The PDK used here is ASAP7 with modified .lib files: the timing, capacitance and power values were changed, while the .lef, .gds and wire RC files are unchanged. All results below are for the modified .lib, and differ from what the original PDK gives.

--- src/rtl/uart_frame_sender.sv ---
// rtl/uart_frame_sender.sv - packet-to-UART serializer: 8 data bits, optional parity, one stop bit, optional inter-byte gap
module uart_frame_sender #(
    parameter int NBYTES       = 14,
    parameter int CLKS_PER_BIT = 27,
    parameter int GAP_CLKS     = 0,
    parameter int PARITY       = 0
) (
    input  logic                          clk_3125,
    input  logic                          rst_n,
    input  logic                          start,
    input  logic [$clog2(NBYTES+1)-1:0]   len,
    input  logic [8*NBYTES-1:0]           data_in,
    output logic                          busy,
    output logic                          done,
    output logic                          tx
);

    localparam int LW   = $clog2(NBYTES + 1);
    localparam int MAXC = (CLKS_PER_BIT > GAP_CLKS) ? CLKS_PER_BIT : GAP_CLKS;
    localparam int TW   = $clog2(MAXC);

    localparam logic [TW-1:0] BIT_LAST = TW'(CLKS_PER_BIT - 1);
    localparam logic [TW-1:0] GAP_LAST = TW'((GAP_CLKS > 0) ? GAP_CLKS - 1 : 0);
    localparam logic [LW-1:0] NB_MAX   = LW'(NBYTES);

    typedef enum logic [2:0] {
        IDLE       = 3'd0,
        START_BIT  = 3'd1,
        DATA_BITS  = 3'd2,
        PARITY_BIT = 3'd3,
        STOP_BIT   = 3'd4,
        GAP        = 3'd5,
        FINISH     = 3'd6
    } state_t;

    state_t              state_q, state_d;
    logic [TW-1:0]       timer_q, timer_d;
    logic [2:0]          bit_idx_q, bit_idx_d;
    logic [LW-1:0]       byte_idx_q, byte_idx_d;
    logic [LW-1:0]       len_eff_q, len_eff_d;
    logic [8*NBYTES-1:0] data_q, data_d;
    logic                tx_q, tx_d;
    logic                busy_q, busy_d;
    logic                done_q, done_d;

    logic                bit_end;
    logic                last_byte;

    assign bit_end   = (timer_q == BIT_LAST);
    assign last_byte = ((byte_idx_q + LW'(1)) == len_eff_q);

    always_ff @(posedge clk_3125 or negedge rst_n) begin
        if (!rst_n) begin
            state_q    <= IDLE;
            timer_q    <= '0;
            bit_idx_q  <= '0;
            byte_idx_q <= '0;
            len_eff_q  <= '0;
            data_q     <= '0;
            tx_q       <= 1'b1;
            busy_q     <= 1'b0;
            done_q     <= 1'b0;
        end else begin
            state_q    <= state_d;
            timer_q    <= timer_d;
            bit_idx_q  <= bit_idx_d;
            byte_idx_q <= byte_idx_d;
            len_eff_q  <= len_eff_d;
            data_q     <= data_d;
            tx_q       <= tx_d;
            busy_q     <= busy_d;
            done_q     <= done_d;
        end
    end

    // The active byte always sits in data_q[7:0]; the packet shifts down one byte per frame.
    always_comb begin
        state_d    = state_q;
        timer_d    = timer_q;
        bit_idx_d  = bit_idx_q;
        byte_idx_d = byte_idx_q;
        len_eff_d  = len_eff_q;
        data_d     = data_q;
        unique case (state_q)
            IDLE: begin
                if (start) begin
                    if (len != '0) begin
                        state_d    = START_BIT;
                        data_d     = data_in;
                        len_eff_d  = (len > NB_MAX) ? NB_MAX : len;
                        byte_idx_d = '0;
                        bit_idx_d  = '0;
                        timer_d    = '0;
                    end else begin
                        state_d = FINISH;
                    end
                end
            end
            START_BIT: begin
                if (bit_end) begin
                    timer_d   = '0;
                    bit_idx_d = '0;
                    state_d   = DATA_BITS;
                end else begin
                    timer_d = timer_q + TW'(1);
                end
            end
            DATA_BITS: begin
                if (bit_end) begin
                    timer_d = '0;
                    if (bit_idx_q == 3'd7) begin
                        state_d = (PARITY != 0) ? PARITY_BIT : STOP_BIT;
                    end else begin
                        bit_idx_d = bit_idx_q + 3'd1;
                    end
                end else begin
                    timer_d = timer_q + TW'(1);
                end
            end
            PARITY_BIT: begin
                if (bit_end) begin
                    timer_d = '0;
                    state_d = STOP_BIT;
                end else begin
                    timer_d = timer_q + TW'(1);
                end
            end
            STOP_BIT: begin
                if (bit_end) begin
                    timer_d = '0;
                    if (last_byte) begin
                        state_d = FINISH;
                    end else begin
                        byte_idx_d = byte_idx_q + LW'(1);
                        data_d     = data_q >> 8;
                        state_d    = (GAP_CLKS > 0) ? GAP : START_BIT;
                    end
                end else begin
                    timer_d = timer_q + TW'(1);
                end
            end
            GAP: begin
                if (timer_q == GAP_LAST) begin
                    timer_d = '0;
                    state_d = START_BIT;
                end else begin
                    timer_d = timer_q + TW'(1);
                end
            end
            FINISH: begin
                state_d = IDLE;
            end
            default: begin
                state_d = IDLE;
            end
        endcase
    end

    // Outputs are decoded from the next state so tx/busy/done come straight from flops.
    always_comb begin
        tx_d   = 1'b1;
        busy_d = 1'b0;
        done_d = 1'b0;
        unique case (state_d)
            START_BIT: begin
                tx_d   = 1'b0;
                busy_d = 1'b1;
            end
            DATA_BITS: begin
                tx_d   = data_d[bit_idx_d];
                busy_d = 1'b1;
            end
            PARITY_BIT: begin
                tx_d   = (PARITY == 2) ? ~(^data_d[7:0]) : (^data_d[7:0]);
                busy_d = 1'b1;
            end
            STOP_BIT, GAP: begin
                busy_d = 1'b1;
            end
            FINISH: begin
                done_d = 1'b1;
            end
            default: begin
                tx_d = 1'b1;
            end
        endcase
    end

    assign tx   = tx_q;
    assign busy = busy_q;
    assign done = done_q;

endmodule

--- config.mk ---
export PLATFORM = asap7
export DESIGN_NAME = uart_frame_sender
export DESIGN_NICKNAME = d
export VERILOG_FILES = /design/src/rtl/uart_frame_sender.sv
export SDC_FILE = /design/constraint.sdc
export NUM_CORES = 1
export LEC_CHECK = 0
export ABC_AREA = 1
export BUFFER_PORTS_ARGS = -buffer_cell BUFx2_ASAP7_75t_R
export CORE_AREA = 1 1 16.4 16.6
export CORNER = WC
export DETAILED_ROUTE_END_ITERATION = 16
export DIE_AREA = 0 0 17.4 17.6
export HOLD_SLACK_MARGIN = 5.0
export PLACE_DENSITY = 0.69
export SETUP_SLACK_MARGIN = 50.0
export SLEW_MARGIN = 0
export SYNTH_ARGS = -nofsm -noshare
export SYNTH_HDL_FRONTEND = slang
export SYNTH_SLANG_ARGS = --single-unit
export TNS_END_PERCENT = 1
export WC_NLDM_LIB_FILES = /design/modified/asap7sc7p5t_AO_RVT_SS_nldm_211120.lib /design/modified/asap7sc7p5t_INVBUF_RVT_SS_nldm_220122.lib /design/modified/asap7sc7p5t_OA_RVT_SS_nldm_211120.lib /design/modified/asap7sc7p5t_SIMPLE_RVT_SS_nldm_211120.lib /design/modified/asap7sc7p5t_SEQ_RVT_SS_nldm_220123.lib
--- constraint.sdc ---
# times in ps, capacitances in fF
create_clock -name clk_3125 -period 776 [get_ports clk_3125]
set_input_delay 38.8 -clock clk_3125 [delete_from_list [all_inputs] [get_ports clk_3125]]
set_output_delay 38.8 -clock clk_3125 [all_outputs]
set_load 1 [all_outputs]
--- asap7_excerpts/config.mk ---
# Excerpt of asap7/config.mk
# A value set with ?= is a default, which the design's own settings replace.
export DONT_USE_CELLS          = *x1p*_ASAP7* *xp*_ASAP7*
export DONT_USE_CELLS          += SDF* ICG*
export IO_PLACER_H             ?= M4
export IO_PLACER_V             ?= M5
export MIN_ROUTING_LAYER       ?= M2
export MIN_CLK_ROUTING_LAYER   ?= M4
export MAX_ROUTING_LAYER       ?= M7
--- asap7_excerpts/tech.lef ---
# Excerpt of asap7/lef/asap7_tech_1x_201209.lef
LAYER M2
  TYPE ROUTING ;
  DIRECTION HORIZONTAL ;
  WIDTH 0.018 ;
  PITCH 0.045 0.036 ;
END M2
LAYER M3
  TYPE ROUTING ;
  DIRECTION VERTICAL ;
  PITCH 0.036 ;
  WIDTH 0.018 ;
END M3
LAYER M4
  TYPE ROUTING ;
  DIRECTION HORIZONTAL ;
  PITCH 0.048 ;
  WIDTH 0.024 ;
END M4
LAYER M5
  TYPE ROUTING ;
  DIRECTION VERTICAL ;
  PITCH 0.048 ;
  WIDTH 0.024 ;
END M5
LAYER M6
  TYPE ROUTING ;
  DIRECTION HORIZONTAL ;
  PITCH 0.064 ;
  WIDTH 0.032 ;
END M6
LAYER M7
  TYPE ROUTING ;
  DIRECTION VERTICAL ;
  PITCH 0.064 ;
  WIDTH 0.032 ;
  TYPE ROUTING ;
  DIRECTION VERTICAL ;
END M7
# Excerpt of asap7/lef/asap7sc7p5t_28_R_1x_220121a.lef
SITE asap7sc7p5t
  CLASS CORE ;
  SIZE 0.054 BY 0.270 ;
END asap7sc7p5t
--- asap7_excerpts/setRC.tcl ---
# Excerpt of asap7/setRC.tcl
# Resistance in kohm and capacitance in fF, per um of wire. Final timing uses extracted values instead.
set_layer_rc -layer M2 -resistance 4.62311E-02 -capacitance 1.84542E-01
set_layer_rc -layer M3 -resistance 3.63251E-02 -capacitance 1.53955E-01
set_layer_rc -layer M4 -resistance 2.03083E-02 -capacitance 1.89434E-01
set_layer_rc -layer M5 -resistance 1.93005E-02 -capacitance 1.71593E-01
set_layer_rc -layer M6 -resistance 1.18619E-02 -capacitance 1.76146E-01
set_layer_rc -layer M7 -resistance 1.25311E-02 -capacitance 1.47030E-01
set_wire_rc -signal -resistance 3.23151E-02 -capacitance 1.73323E-01
set_wire_rc -clock -resistance 5.13971E-02 -capacitance 1.44549E-01
--- asap7_excerpts/modified/cells.lib ---
/* modified .lib: these are not the original PDK's values */
/* Excerpt of the modified library that the flow read. It holds, for a selection of cell families,
   the type with the most instances after synthesis of the first run. Some cells of the worst setup
   path after layout of the first run are included. Some of that path's arcs have their delay table,
   with only the index points near the path's slews and loads. Of an arc's conditions, only those
   that set its delay on the path are kept. Further tables are examples, with their first few index
   points only. All files have the units and conditions of the first. Everything else is left out.
   */
/* /design/modified/asap7sc7p5t_AO_RVT_SS_nldm_211120.lib (modified) */
library (asap7sc7p5t_AO_RVT_SS_nldm_211120) {
  delay_model : table_lookup;
  capacitive_load_unit (1,ff);
  leakage_power_unit : "1pW";
  time_unit : "1ps";
  voltage_unit : "1V";
  input_threshold_pct_fall : 50;
  input_threshold_pct_rise : 50;
  nom_voltage : 0.63;
  output_threshold_pct_fall : 50;
  output_threshold_pct_rise : 50;
  slew_lower_threshold_pct_fall : 10;
  slew_lower_threshold_pct_rise : 10;
  slew_upper_threshold_pct_fall : 90;
  slew_upper_threshold_pct_rise : 90;
  lu_table_template (delay_template_7x7_x1) {
    variable_1 : input_net_transition;
    variable_2 : total_output_net_capacitance;
  }
  power_lut_template (power_template_7x7_x1) {
    variable_1 : input_transition_time;
    variable_2 : total_output_net_capacitance;
  }
  cell (AO221x1_ASAP7_75t_R) {
    area : 0.1458;
    pin (Y) {
      direction : output;
      function : "(A1 * A2) + (B1 * B2) + (C)";
      timing () {
        related_pin : "A2";
        timing_sense : positive_unate;
        timing_type : combinational;
        when : "(A1 * !B1 * !B2 * !C)";
        cell_rise (delay_template_7x7_x1) {
          index_1 ("160, 320");
          index_2 ("0.72, 1.44");
          values ( \
            "52.735, 57.391", \
            "68.779, 73.8322" \
          );
        }
      }
    }
    pin (A1) {
      direction : input;
      capacitance : 0.603274;
    }
    pin (A2) {
      direction : input;
      capacitance : 0.558442;
    }
    pin (B1) {
      direction : input;
      capacitance : 0.667445;
    }
    pin (B2) {
      direction : input;
      capacitance : 0.622464;
    }
    pin (C) {
      direction : input;
      capacitance : 0.618095;
    }
  }
  cell (AO32x1_ASAP7_75t_R) {
    area : 0.11664;
    leakage_power () {
      value : 1121.86;
    }
    pin (Y) {
      direction : output;
      function : "(A1 * A2 * A3) + (B1 * B2)";
      internal_power () {
        related_pin : "B2";
        when : "(!A1 * !A2 * !A3 * B1)";
        rise_power (power_template_7x7_x1) {
          index_1 ("5, 10");
          index_2 ("0.72, 1.44");
          values ( \
            "0.0681246, 0.0702267", \
            "0.0669634, 0.069153" \
          );
        }
      }
    }
    pin (A1) {
      direction : input;
      capacitance : 0.64443;
    }
    pin (A2) {
      direction : input;
      capacitance : 0.528339;
    }
    pin (A3) {
      direction : input;
      capacitance : 0.594993;
    }
    pin (B1) {
      direction : input;
      capacitance : 0.573241;
    }
    pin (B2) {
      direction : input;
      capacitance : 0.51487;
    }
  }
}
/* /design/modified/asap7sc7p5t_INVBUF_RVT_SS_nldm_220122.lib (modified) */
library (asap7sc7p5t_INVBUF_RVT_SS_nldm_211120) {
  lu_table_template (delay_template_7x7_x1) {
    variable_1 : input_net_transition;
    variable_2 : total_output_net_capacitance;
  }
  cell (BUFx2_ASAP7_75t_R) {
    area : 0.0729;
    leakage_power () {
      value : 1225.84;
    }
    pin (Y) {
      direction : output;
      function : "A";
      timing () {
        related_pin : "A";
        timing_sense : positive_unate;
        timing_type : combinational;
        cell_rise (delay_template_7x7_x1) {
          index_1 ("10, 20, 40");
          index_2 ("1.44, 2.88");
          values ( \
            "30.5129, 36.6857", \
            "34.6805, 40.7977", \
            "42.5743, 48.7152" \
          );
        }
      }
    }
    pin (A) {
      direction : input;
      capacitance : 0.48624;
    }
  }
  cell (INVx1_ASAP7_75t_R) {
    area : 0.04374;
    leakage_power () {
      value : 473.796;
    }
    pin (Y) {
      direction : output;
      function : "!A";
    }
    pin (A) {
      direction : input;
      capacitance : 0.648218;
    }
  }
  cell (INVx3_ASAP7_75t_R) {
    area : 0.0729;
    pin (Y) {
      direction : output;
      function : "!A";
      timing () {
        related_pin : "A";
        timing_sense : negative_unate;
        timing_type : combinational;
        cell_fall (delay_template_7x7_x1) {
          index_1 ("40, 80, 160");
          index_2 ("2.88, 5.76, 11.52");
          values ( \
            "16.0043, 21.5047, 29.7995", \
            "21.5588, 29.5312, 40.9443", \
            "29.2171, 40.3838, 56.5462" \
          );
        }
      }
    }
    pin (A) {
      direction : input;
      capacitance : 1.83923;
    }
  }
}
/* /design/modified/asap7sc7p5t_OA_RVT_SS_nldm_211120.lib (modified) */
library (asap7sc7p5t_OA_RVT_SS_nldm_211120) {
  lu_table_template (delay_template_7x7_x1) {
    variable_1 : input_net_transition;
    variable_2 : total_output_net_capacitance;
  }
  cell (OA21x2_ASAP7_75t_R) {
    area : 0.10206;
    leakage_power () {
      value : 2720.29;
    }
    pin (Y) {
      direction : output;
      function : "(A1 * B) + (A2 * B)";
    }
    pin (A1) {
      direction : input;
      capacitance : 0.707947;
    }
    pin (A2) {
      direction : input;
      capacitance : 0.749235;
    }
    pin (B) {
      direction : input;
      capacitance : 0.733619;
    }
  }
  cell (OAI21x1_ASAP7_75t_R) {
    area : 0.11664;
    pin (Y) {
      direction : output;
      function : "(!A1 * !A2) + (!B)";
      timing () {
        related_pin : "A2";
        timing_sense : negative_unate;
        timing_type : combinational;
        cell_fall (delay_template_7x7_x1) {
          index_1 ("20, 40, 80");
          index_2 ("1.44, 2.88, 5.76");
          values ( \
            "15.8775, 21.3429, 32.33", \
            "19.7743, 25.915, 37.0217", \
            "25.787, 33.1953, 45.8464" \
          );
        }
      }
    }
    pin (A1) {
      direction : input;
      capacitance : 1.41897;
    }
    pin (A2) {
      direction : input;
      capacitance : 1.20663;
    }
    pin (B) {
      direction : input;
      capacitance : 1.61123;
    }
  }
}
/* /design/modified/asap7sc7p5t_SIMPLE_RVT_SS_nldm_211120.lib (modified) */
library (asap7sc7p5t_SIMPLE_RVT_SS_nldm_211120) {
  lu_table_template (delay_template_7x7_x1) {
    variable_1 : input_net_transition;
    variable_2 : total_output_net_capacitance;
  }
  power_lut_template (power_template_7x7_x1) {
    variable_1 : input_transition_time;
    variable_2 : total_output_net_capacitance;
  }
  cell (AND2x2_ASAP7_75t_R) {
    area : 0.08748;
    leakage_power () {
      value : 2642.4;
    }
    pin (Y) {
      direction : output;
      function : "(A * B)";
      timing () {
        related_pin : "A";
        timing_sense : positive_unate;
        timing_type : combinational;
        cell_rise (delay_template_7x7_x1) {
          index_1 ("5, 10, 20");
          index_2 ("1.44, 2.88, 5.76");
          values ( \
            "31.7314, 38.0939, 49.3002", \
            "33.3304, 39.6898, 50.9039", \
            "36.268, 42.6075, 53.8181" \
          );
        }
      }
    }
    pin (A) {
      direction : input;
      capacitance : 0.474346;
    }
    pin (B) {
      direction : input;
      capacitance : 0.519811;
    }
  }
  cell (MAJx2_ASAP7_75t_R) {
    area : 0.13122;
    leakage_power () {
      value : 2959.72;
    }
    pin (Y) {
      direction : output;
      function : "(A * B) + (A * C) + (B * C)";
      timing () {
        related_pin : "A";
        timing_sense : positive_unate;
        timing_type : combinational;
        cell_rise (delay_template_7x7_x1) {
          index_1 ("5, 10");
          index_2 ("1.44, 2.88, 5.76");
          values ( \
            "21.2457, 25.1917, 32.0249", \
            "22.2677, 26.2027, 33.0443" \
          );
        }
      }
    }
    pin (A) {
      direction : input;
      capacitance : 0.528086;
    }
    pin (B) {
      direction : input;
      capacitance : 0.993918;
    }
    pin (C) {
      direction : input;
      capacitance : 0.83849;
    }
  }
  cell (NAND2x1_ASAP7_75t_R) {
    area : 0.08748;
    leakage_power () {
      value : 856.716;
    }
    pin (Y) {
      direction : output;
      function : "(!A) + (!B)";
      internal_power () {
        related_pin : "B";
        rise_power (power_template_7x7_x1) {
          index_1 ("5, 10, 20");
          index_2 ("0.72, 1.44");
          values ( \
            "0.0944487, 0.097403", \
            "0.0905697, 0.0942688", \
            "0.0875576, 0.0895529" \
          );
        }
      }
    }
    pin (A) {
      direction : input;
      capacitance : 1.01739;
    }
    pin (B) {
      direction : input;
      capacitance : 1.01689;
    }
  }
  cell (NAND3x1_ASAP7_75t_R) {
    area : 0.16038;
    pin (Y) {
      direction : output;
      function : "(!A) + (!B) + (!C)";
      timing () {
        related_pin : "A";
        timing_sense : negative_unate;
        timing_type : combinational;
        cell_fall (delay_template_7x7_x1) {
          index_1 ("20, 40, 80");
          index_2 ("0.72, 1.44");
          values ( \
            "10.0835, 12.5661", \
            "12.7064, 16.0655", \
            "15.7469, 20.4148" \
          );
        }
      }
    }
    pin (A) {
      direction : input;
      capacitance : 1.32583;
    }
    pin (B) {
      direction : input;
      capacitance : 1.28822;
    }
    pin (C) {
      direction : input;
      capacitance : 1.23121;
    }
  }
  cell (NOR2x1_ASAP7_75t_R) {
    area : 0.08748;
    leakage_power () {
      value : 1541.88;
    }
    pin (Y) {
      direction : output;
      function : "(!A * !B)";
      timing () {
        related_pin : "B";
        timing_sense : negative_unate;
        timing_type : combinational;
        cell_rise (delay_template_7x7_x1) {
          index_1 ("20, 40, 80");
          index_2 ("1.44, 2.88, 5.76");
          values ( \
            "23.5843, 33.9894, 54.3826", \
            "29.8167, 41.0259, 61.4008", \
            "37.5098, 52.6828, 75.8394" \
          );
        }
      }
    }
    pin (A) {
      direction : input;
      capacitance : 1.26928;
    }
    pin (B) {
      direction : input;
      capacitance : 1.29013;
    }
  }
  cell (OR3x1_ASAP7_75t_R) {
    area : 0.08748;
    leakage_power () {
      value : 1225.77;
    }
    pin (Y) {
      direction : output;
      function : "(A) + (B) + (C)";
      timing () {
        related_pin : "A";
        timing_sense : positive_unate;
        timing_type : combinational;
        cell_rise (delay_template_7x7_x1) {
          index_1 ("5, 10");
          index_2 ("0.72, 1.44, 2.88");
          values ( \
            "19.2508, 24.1277, 33.4729", \
            "20.996, 25.8969, 35.2861" \
          );
        }
      }
    }
    pin (A) {
      direction : input;
      capacitance : 0.741392;
    }
    pin (B) {
      direction : input;
      capacitance : 0.689719;
    }
    pin (C) {
      direction : input;
      capacitance : 0.690422;
    }
  }
  cell (TIEHIx1_ASAP7_75t_R) {
    area : 0.04374;
    leakage_power () {
      value : 1.37679;
    }
    pin (H) {
      direction : output;
      function : "1";
    }
  }
  cell (XNOR2x2_ASAP7_75t_R) {
    area : 0.16038;
    leakage_power () {
      value : 3148.76;
    }
    pin (Y) {
      direction : output;
      function : "(A * B) + (!A * !B)";
      timing () {
        related_pin : "A";
        timing_sense : positive_unate;
        timing_type : combinational;
        when : "B";
        cell_rise (delay_template_7x7_x1) {
          index_1 ("5, 10, 20");
          index_2 ("1.44, 2.88");
          values ( \
            "37.0598, 43.8992", \
            "38.5978, 45.4396", \
            "41.6291, 48.4584" \
          );
        }
      }
    }
    pin (A) {
      direction : input;
      capacitance : 0.893169;
    }
    pin (B) {
      direction : input;
      capacitance : 0.850203;
    }
  }
}
/* /design/modified/asap7sc7p5t_SEQ_RVT_SS_nldm_220123.lib (modified) */
library (asap7sc7p5t_SEQ_RVT_SS_nldm_220123) {
  lu_table_template (delay_template_7x7) {
    variable_1 : input_net_transition;
    variable_2 : total_output_net_capacitance;
  }
  power_lut_template (passive_power_template_7x1) {
    variable_1 : input_transition_time;
  }
  cell (DFFASRHQNx1_ASAP7_75t_R) {
    area : 0.37908;
    leakage_power () {
      value : 3764.13;
    }
    pin (QN) {
      direction : output;
      function : "IQN";
      timing () {
        related_pin : "CLK";
        timing_sense : non_unate;
        timing_type : rising_edge;
        cell_rise (delay_template_7x7) {
          index_1 ("10, 20, 40");
          index_2 ("5.76, 11.52");
          values ( \
            "138.158, 182.385", \
            "142.408, 186.631", \
            "150.304, 194.598" \
          );
        }
      }
    }
    pin (CLK) {
      direction : input;
      capacitance : 0.542477;
      internal_power () {
        when : "(!D * !RESETN * !SETN * !QN)";
        rise_power (passive_power_template_7x1) {
          index_1 ("5, 10");
          values ( \
            "0.14222, 0.141166" \
          );
        }
      }
    }
    pin (D) {
      direction : input;
      capacitance : 0.659764;
    }
    pin (RESETN) {
      direction : input;
      capacitance : 0.880031;
    }
    pin (SETN) {
      direction : input;
      capacitance : 1.28301;
    }
    ff (IQN,IQNN) {
      clear : "!SETN";
      clocked_on : "CLK";
      next_state : "!D";
      preset : "!RESETN";
    }
  }
}
The following results are with the modified .lib, not the original.
# Use of the excerpt's cells after synthesis of the first run
[synth_cell_usage]
columns = ["cell", "count", "total_area_um2"]
rows = [
  ["INVx1", 143, 6.255],
  ["DFFASRHQNx1", 134, 50.797],
  ["NAND2x1", 127, 11.110],
  ["AO32x1", 62, 7.232],
  ["OA21x2", 56, 5.715],
  ["AND2x2", 47, 4.112],
  ["AO221x1", 45, 6.561],
  ["BUFx2", 36, 2.624],
  ["OAI21x1", 15, 1.750],
  ["NAND3x1", 11, 1.764],
  ["NOR2x1", 11, 0.962],
  ["OR3x1", 9, 0.787],
  ["INVx3", 5, 0.364],
  ["XNOR2x2", 2, 0.321],
  ["MAJx2", 1, 0.131],
  ["TIEHIx1", 1, 0.044],
  ["types not in the excerpt (20)", 94, 10.745],
  ["total", 799, 111.275],
]

# Cell delays on the worst setup path of the routed design of the first run
# With extracted wires. A load is pins plus wire; the timer also models wire resistance, so a delay can differ from the table's value at that load.
[layout_path_start]
path_kind = "register -> register"
launch_clock_arrival_ps = 144.2
[layout_arcs]
columns = ["cell", "pins", "edges", "input_wire_delay_ps", "input_slew_ps", "load_cap_fF", "cell_delay_ps", "out_arrival_ps"]
rows = [
  ["DFFASRHQNx1", "CLK -> QN", "rise -> rise", 0.0, 29.5, 5.99, 147.6, 291.7],
  ["INVx3", "A -> Y", "rise -> fall", 0.7, 121.1, 3.97, 29.0, 321.4],
  ["NAND3x2", "C -> Y", "fall -> rise", 0.3, 33.7, 6.87, 34.8, 356.4],
  ["INVx2", "A -> Y", "rise -> fall", 0.8, 49.9, 2.12, 17.6, 374.9],
  ["NAND2x1", "B -> Y", "fall -> rise", 0.1, 18.8, 3.78, 26.3, 401.3],
  ["NAND3x1", "A -> Y", "rise -> fall", 0.4, 47.7, 1.14, 15.3, 417.0],
  ["NAND2x1", "B -> Y", "fall -> rise", 0.1, 22.1, 1.35, 15.9, 433.0],
  ["OAI21x1", "A2 -> Y", "rise -> fall", 0.1, 21.2, 2.88, 21.5, 454.6],
  ["BUFx3", "A -> Y", "fall -> fall", 0.2, 42.3, 12.54, 66.4, 521.2],
  ["NOR2x1", "B -> Y", "fall -> rise", 0.3, 60.1, 1.58, 34.9, 556.4],
  ["BUFx3", "A -> Y", "rise -> rise", 0.1, 45.2, 37.63, 125.5, 682.0],
  ["AO221x1", "A2 -> Y", "rise -> rise", 17.5, 236.1, 0.87, 61.3, 760.8],
  ["BUFx2", "A -> Y", "rise -> rise", 0.1, 20.8, 1.07, 33.4, 794.3],
]
[layout_path_end]
t_arrival_ps = 794.5
required_time_ps = 885.9
slack_ps = 91.4

The following results are with the modified .lib, not the original.
==> results of run 1 <==
[tightest hold or removal path, stage by stage]
cell     delay (ps)
BUFx2            26
BUFx2            31
BUFx2            33
NAND2x1          15
OAI21x1          13
INVx1            11
NAND2x1          14
[worst max path at each step]
stage / start / end / slack [ps]
after detailed placement: state_q[2] / tx / 126
final: byte_idx_q[0] / data_q[68] / 91
after global placement: state_q[2] / tx / 131
after floorplan: timer_q[3] / tx / 215
after global routing: byte_idx_q[0] / data_q[68] / 67
after CTS: byte_idx_q[0] / data_q[55] / 101
[final cells by class]
type / count / share of cell area (%)
sequential: 134 / 32.2
multi-input combinational: 455 / 30.7
timing repair buffer: 493 / 23.3
inverter: 153 / 4.41
tie: 134 / 3.71
clock buffer: 22 / 2.87
tap: 114 / 2.11
clock inverter: 9 / 0.656
[power groups by stage]
stage / combinational (µW) / sequential, µW / clock, µW
after CTS: 350 / 228 / 173
after global routing: 383 / 233 / 178
final: 363 / 228 / 171
after global placement: 300 / 229 / 0
after floorplan: 273 / 222 / 0
after detailed placement: 303 / 229 / 0
[metal layers]
metal	share of wire [%]	vias to the layer above	GRT usage, %
M2	34	5213	23.0
M4	9.8	95	2.34
M7	0	-	0
M5	3.3	0	2.98
M6	0	0	0
M3	53	673	22.4
M1	-	3721	-
[placed cells by master, fill, tap and decap left out, types with 11 or more instances in the layout]
cell type / instances
BUFx3: 11
AO221x1: 45
BUFx2: 473
INVx1: 142
AOI21x1: 22
BUFx10: 19
OA21x2: 56
DFFASRHQNx1: 134
OAI21x1: 15
NAND2x1: 127
NAND3x1: 11
AO32x1: 62
NOR2x1: 11
AND2x2: 47
AO21x1: 16
TIEHIx1: 134
[registers in the layout (all words and copies together) (netlist names)]
register and cells:
data_q 112, timer_q 5, byte_idx_q 4, len_eff_q 4, bit_idx_q 3, state_q 3
busy 1, done 1, tx 1
[kinds of logic (layout without fill, tap and decap cells)]
kind of cell    Yosys count  after routing  share of synthesized area (%)
compound gates          220            220                           23.2
flops                   134            134                           45.6
simple gates            232            232                           20.0
buf+inv                 209            677                           10.7
xor+xnor                  2              2                          0.288
other cells               1            134                         0.0393
fa+ha+maj                 1              1                          0.118
[metrics by stage]
stage                     power, µW  instances  hold slack, ps  util [%]
after global routing            794       1514            4.47      66.9
after floorplan                 495        932           -10.0         -
final                           763       1514            11.3      66.9
after global placement          529       1129            67.7      53.5
after detailed placement        532       1129            66.5      53.5
after CTS                       750       1395           -60.8      63.2
==> flow_summary_export.csv, run 1 <==
group,metric,value,unit
placement,gp_congestion,0.549,
logic_synthesis,synth_top_area_share,45.6,%
grt,gr-total-overflow,0,
routing,drc,0,
layout,areaGrowthSynthToFinish,41.8,%
logic_synthesis,yosys.area.top_type,"DFFASRHQNx1",
power,pwr-share-seq,30.0,%
grt,grt_pass1_wl,4160,µm
clock_tree,clk-insertion-delay-late,145,ps
die,die_w,17.4,µm
power,vdd_drop_max,1.81,mV
placement,post-dp-hpwl,1700,µm
logic_synthesis,async_reset_ff_share,100,%
hold_path,worstHoldStart,"data_in[4]",
worst_setup_path,critPathLaunchType,"register",
placement,place_area,126,µm²
power,power_leakage,1.26,µW
power,internal_power,436,µW
routing,vias,9702,
worst_setup_path,arrival,795,ps
hold_path,whs_path_depth,7,
die,initial_utilization,47.1,%
clock_tree,clockRootBuffer,"BUFx4",
clock_tree,clk_path_buf_depth,2,
timing,setup_viol,0,
worst_setup_path,critPathTopFamily,"buffers and inverters",
worst_setup_path,critPathMaxStageDelay,148,ps
worst_setup_path,worstSetupPathDepth,12,
power,p_switching,326,µW
timing,fmax,1460,MHz
routing,wl_m3,1420,µm
routing,first_pass_iters,4,
hold_path,worst_hold_path_type,"in2reg",
logic_synthesis,syn_area,111,µm²
clock_tree,cts_num_sinks,134,
clock_tree,cts_max_level,4,
grt,grt_start_max_net_pins,62,
routing,via_per_inst,6.41,
worst_setup_path,regToRegEndpoint,"data_q[68]",
worst_setup_path,crit_path_max_fanout,49,
logic_synthesis,synth_seq_cells,134,
routing,drt-wirelength-per-cell,1.77,µm
worst_setup_path,path_buf_inv,5,
power,share_comb_of_total_power,47.6,%
clock_tree,hold_buffers,235,
timing,tns,0,ps
clock_tree,clk_pin_slew_worst_paths,30,ps
power,powerDensity,4830,nW/µm²
die,core,236,µm²
worst_setup_path,required,886,ps
hold_path,worstHoldEndpoint,"data_q[4]",
logic_synthesis,ys.flop_type,"DFFASRHQNx1",
worst_setup_path,reg2reg_depth,12,
timing,finClkSkew,9.84,ps
grt,grt_use_total,10.4,%
timing,tightestPinTransition,236,ps
logic_synthesis,yosysSeqAreaShare,45.6,%
routing,dr_wl_m4,262,µm
logic_synthesis,synth_common_cells,"INVx1, DFFASRHQNx1, NAND2x1",
worst_setup_path,cp_slowest_cell,"DFFASRHQNx1",
logic_synthesis,ys_types,36,
worst_setup_path,worstSetupEndpointType,"register",
layout,nets,1507,
logic_synthesis,synth_warnings,1,
layout,finish.instance_area,158,µm²
clock_tree,cts_setup_buffers,0,
timing,finalCritPeriodShare,88.2,%
layout,fillers,1150,
timing,relSlewSlack,26.2,%
die,fp.dieH,17.6,µm
routing,wl_m2,903,µm
worst_setup_path,ff2ff_setup_slack,91,ps
routing,ant_nets,0,
worst_setup_path,r2r-start,"byte_idx_q[0]",
routing,drt_iter0_markers,283,
placement,dp_slack,126,ps
layout,regArea,50.8,µm²
timing,maxSlewViolCount,0,
logic_synthesis,synth.most_common_cell,"INVx1",
timing,fin_crit,685,ps
layout,multi_input_area,48.5,µm²
routing,drt_wl_total,2680,µm
logic_synthesis,synth_cells,799,
worst_setup_path,crit_chain,"INVx3 > NAND3x2 > INVx2 > NAND2x1 > NAND3x1 > NAND2x1 > OAI21x1 > BUFx3 > NOR2x1 > BUFx3 > AO221x1 > BUFx2",
clock_tree,cts_made_buffers,17,
power,clockPowerShare,22.5,%
timing,rsz0062_at_grt,"false",
layout,antenna_cells,0,
grt,grt_pass1_vias,8936,
job,max_cap_viol_count,0,
clock_tree,cts_tree,"built",
power,p_sw_share,42.7,%
worst_setup_path,criticalPathCategory,"reg2reg",
timing,finalHoldViolations,0,
logic_synthesis,synth_area_leaders,"DFFASRHQNx1, NAND2x1, AO32x1, AO221x1, INVx1",
placement,io_buffers,121,
logic_synthesis,postSynthAreaPerCell,0.139,µm²
timing,finalWorstSetupSlack,91.4,ps
die,pin_count,122,
die,dieArea,306,µm²
die,rows,57,
layout,drive_gt1_share,47.0,%
status,outcome,"finished, final reports clean",
No activity file was read; power rests on OpenSTA's default activity.
==> inputs of run 2 (changes only) <==
--- a/config.mk
+++ b/config.mk
@@ -12,7 +12,7 @@
 export DETAILED_ROUTE_END_ITERATION = 16
 export DIE_AREA = 0 0 17.4 17.6
 export HOLD_SLACK_MARGIN = 5.0
-export PLACE_DENSITY = 0.69
+export PLACE_DENSITY = 0.72
 export SETUP_SLACK_MARGIN = 50.0
 export SLEW_MARGIN = 0
 export SYNTH_ARGS = -nofsm -noshare
==> constraint.sdc (replaced) <==
# times in ps, capacitances in fF
create_clock -name clk_3125 -period 580 [get_ports clk_3125]
set_input_delay 29 -clock clk_3125 [delete_from_list [all_inputs] [get_ports clk_3125]]
set_output_delay 29 -clock clk_3125 [all_outputs]
set_load 1 [all_outputs]
The following results are with the modified .lib, not the original.
==> run 2 against run 1 <==
Effect of this change: die area stayed put; register-to-register slack worse by 88 ps; clock-buffer cell count is 4 lower; worst setup slack worse by 88 ps; combinational power is 37% higher; sequential power is 38% higher; non-clock buffer count is 82 higher; maximum frequency is 19% higher; final area is 7.3% higher; clock power is 40% higher.
==> flow_summary_export.csv, run 2 (synthesized netlist as in run 1, its figures left out) <==
group,metric,value,unit
status,outcome,"finished, final reports clean",
placement,place_area,128,µm²
routing,drt-wirelength-per-cell,2.04,µm
clock_tree,cts_tree,"built",
die,dieArea,306,µm²
placement,gp_congestion,0.596,
layout,areaGrowthSynthToFinish,52.1,%
power,vdd_drop_max,2.78,mV
clock_tree,clk_path_buf_depth,2,
clock_tree,cts_num_sinks,134,
routing,drt_wl_total,3260,µm
layout,top_regs,"data_q x112, timer_q x5",
worst_setup_path,criticalPathCategory,"reg2reg",
layout,layout_commonest_cell,"BUFx2",
layout,drive_gt1_share,52.0,%
timing,maxSlewViolCount,0,
power,p_total,1050,µW
timing,finalCritPeriodShare,99.4,%
clock_tree,cts_made_buffers,17,
hold_path,worst_hold_path_type,"in2reg",
routing,drc,0,
timing,finClkSkew,10.4,ps
worst_setup_path,arrival,687,ps
clock_tree,clockRootBuffer,"BUFx4",
timing,setup_viol,0,
layout,finish.instance_area,169,µm²
timing,fmax,1730,MHz
layout,nets,1590,
timing,finalHoldViolations,0,
placement,post-dp-hpwl,1740,µm
layout,regArea,50.8,µm²
layout,largest_reg_flops,112,
grt,grt_pass1_vias,9274,
routing,drt_iter0_markers,362,
die,initial_utilization,47.1,%
layout,regMostFlops,"data_q",
routing,ant_nets,0,
grt,grt_start_max_net_pins,52,
layout,multi_input_area,50.5,µm²
die,core,236,µm²
timing,fin_crit,576,ps
grt,gr-total-overflow,0,
clock_tree,cts_max_level,4,
timing,rsz0062_at_grt,"true",
worst_setup_path,crit_chain,"BUFx6f > INVx3 > NAND3x2 > INVx2 > NAND2x1 > NAND3x1 > NAND2x1 > OAI21x1 > BUFx6f > NAND2x2 > NAND2x2 > BUFx12f > AND2x2 > AO221x1",
placement,place_inst,1149,
worst_setup_path,critPathMaxStageDelay,108,ps
routing,vias,10700,
worst_setup_path,cp_slowest_cell,"DFFASRHQNx1",
clock_tree,clk_pin_slew_worst_paths,31,ps
layout,fillers,1040,
worst_setup_path,required,691,ps
worst_setup_path,worstSetupEndpointType,"register",
job,max_cap_viol_count,0,
timing,relSlewSlack,28.4,%
grt,grt_pass1_wl,4390,µm
clock_tree,clk-insertion-delay-late,147,ps
routing,first_pass_iters,4,
routing,via_per_inst,6.68,
die,fp.dieH,17.6,µm
worst_setup_path,critPathLaunchType,"register",
timing,tightestPinTransition,229,ps
layout,instances_no_fill,1598,
placement,io_buffers,121,
power,power_leakage,1.37,µW
die,die_w,17.4,µm
layout,final_cell_mix,"BUFx2, INVx1, DFFASRHQNx1, TIEHIx1, NAND2x1",
power,powerDensity,6200,nW/µm²
die,pin_count,122,
die,rows,57,
grt,grt_use_total,11.0,%
worst_setup_path,crit_path_max_fanout,21,
layout,antenna_cells,0,
[run 2: critical path, delay by kind of cell (launching register included)]
kind                   cells  cell delay [ps]
buffers and inverters      5              187
and+or+nand+nor            7              172
AOI/OAI and AO/OA          2               66
DFF                        1              108
[run 2: what timing repair did]
| item | CTS | global route |
|---|---|---|
| pin swaps | 3 | 8 |
| endpoints found under the hold margin | 256 | 112 |
| gates cloned | 5 | 0 |
| hold buffers | 239 | 167 |
| setup endpoints to repair | 104 | 117 |
| setup buffers | 4 | 2 |
[run 2: cell type report]
class                           count  share of cell area [%]
Clock inverter                     14                    1.60
Tap cell                          114                    1.96
Multi-Input combinational cell    456                    29.9
Tie cell                          134                    3.46
Sequential cell                   134                    30.0
Inverter                          153                    4.13
Timing Repair Buffer              575                    26.7
Clock buffer                       18                    2.25
[run 2: path summary, 6_finish.rpt]
path / startpoint / end / slack (ps) / depth (start not counted)
setup / recovery: byte_idx_q[0] / data_q[68] / 4 / 14
hold / removal: len[3] / len_eff_q[3] / 9 / 5
setup reg to reg: byte_idx_q[0] / data_q[68] / 4 / 14
hold reg to reg: data_q[109] / data_q[101] / 99 / 2
max in group asynchronous: rst_n / tx / 452 / 6
min in group asynchronous: rst_n / len_eff_q[1] / 32 / 6
[run 2: layer usage]
| layer | vias up | wire length, µm | global-route usage [%] |
|---|---|---|---|
| M5 | 0 | 142 | 2.49 |
| M7 | - | 0 | 0 |
| M2 | 5672 | 971 | 24.3 |
| M6 | 0 | 0 | 0 |
| M3 | 976 | 1770 | 23.9 |
| M1 | 3889 | - | - |
| M4 | 130 | 371 | 2.70 |
[run 2: where the power goes]
group,internal [µW],total (µW),switching [µW]
registers,236,315,78.6
clock network,116,239,123
logic,216,496,280
total,568,1050,481
[run 2: metrics by stage]
| stage | worst slack, ps | hold slack (ps) | util [%] | TNS [ps] |
|---|---|---|---|---|
| 6_report | 3.58 | 8.64 | 71.7 | 0 |
| 3_5_place_dp | -15.5 | 51.0 | 54.4 | -15.5 |
| 4_1_cts | 6.11 | -36.1 | 65.5 | 0 |
| 3_3_place_gp | -7.48 | 51.2 | 54.4 | -7.48 |
| 5_1_grt | -13.0 | 6.14 | 71.7 | -69.4 |
| 2_1_floorplan | 19.5 | -19.8 | - | 0 |
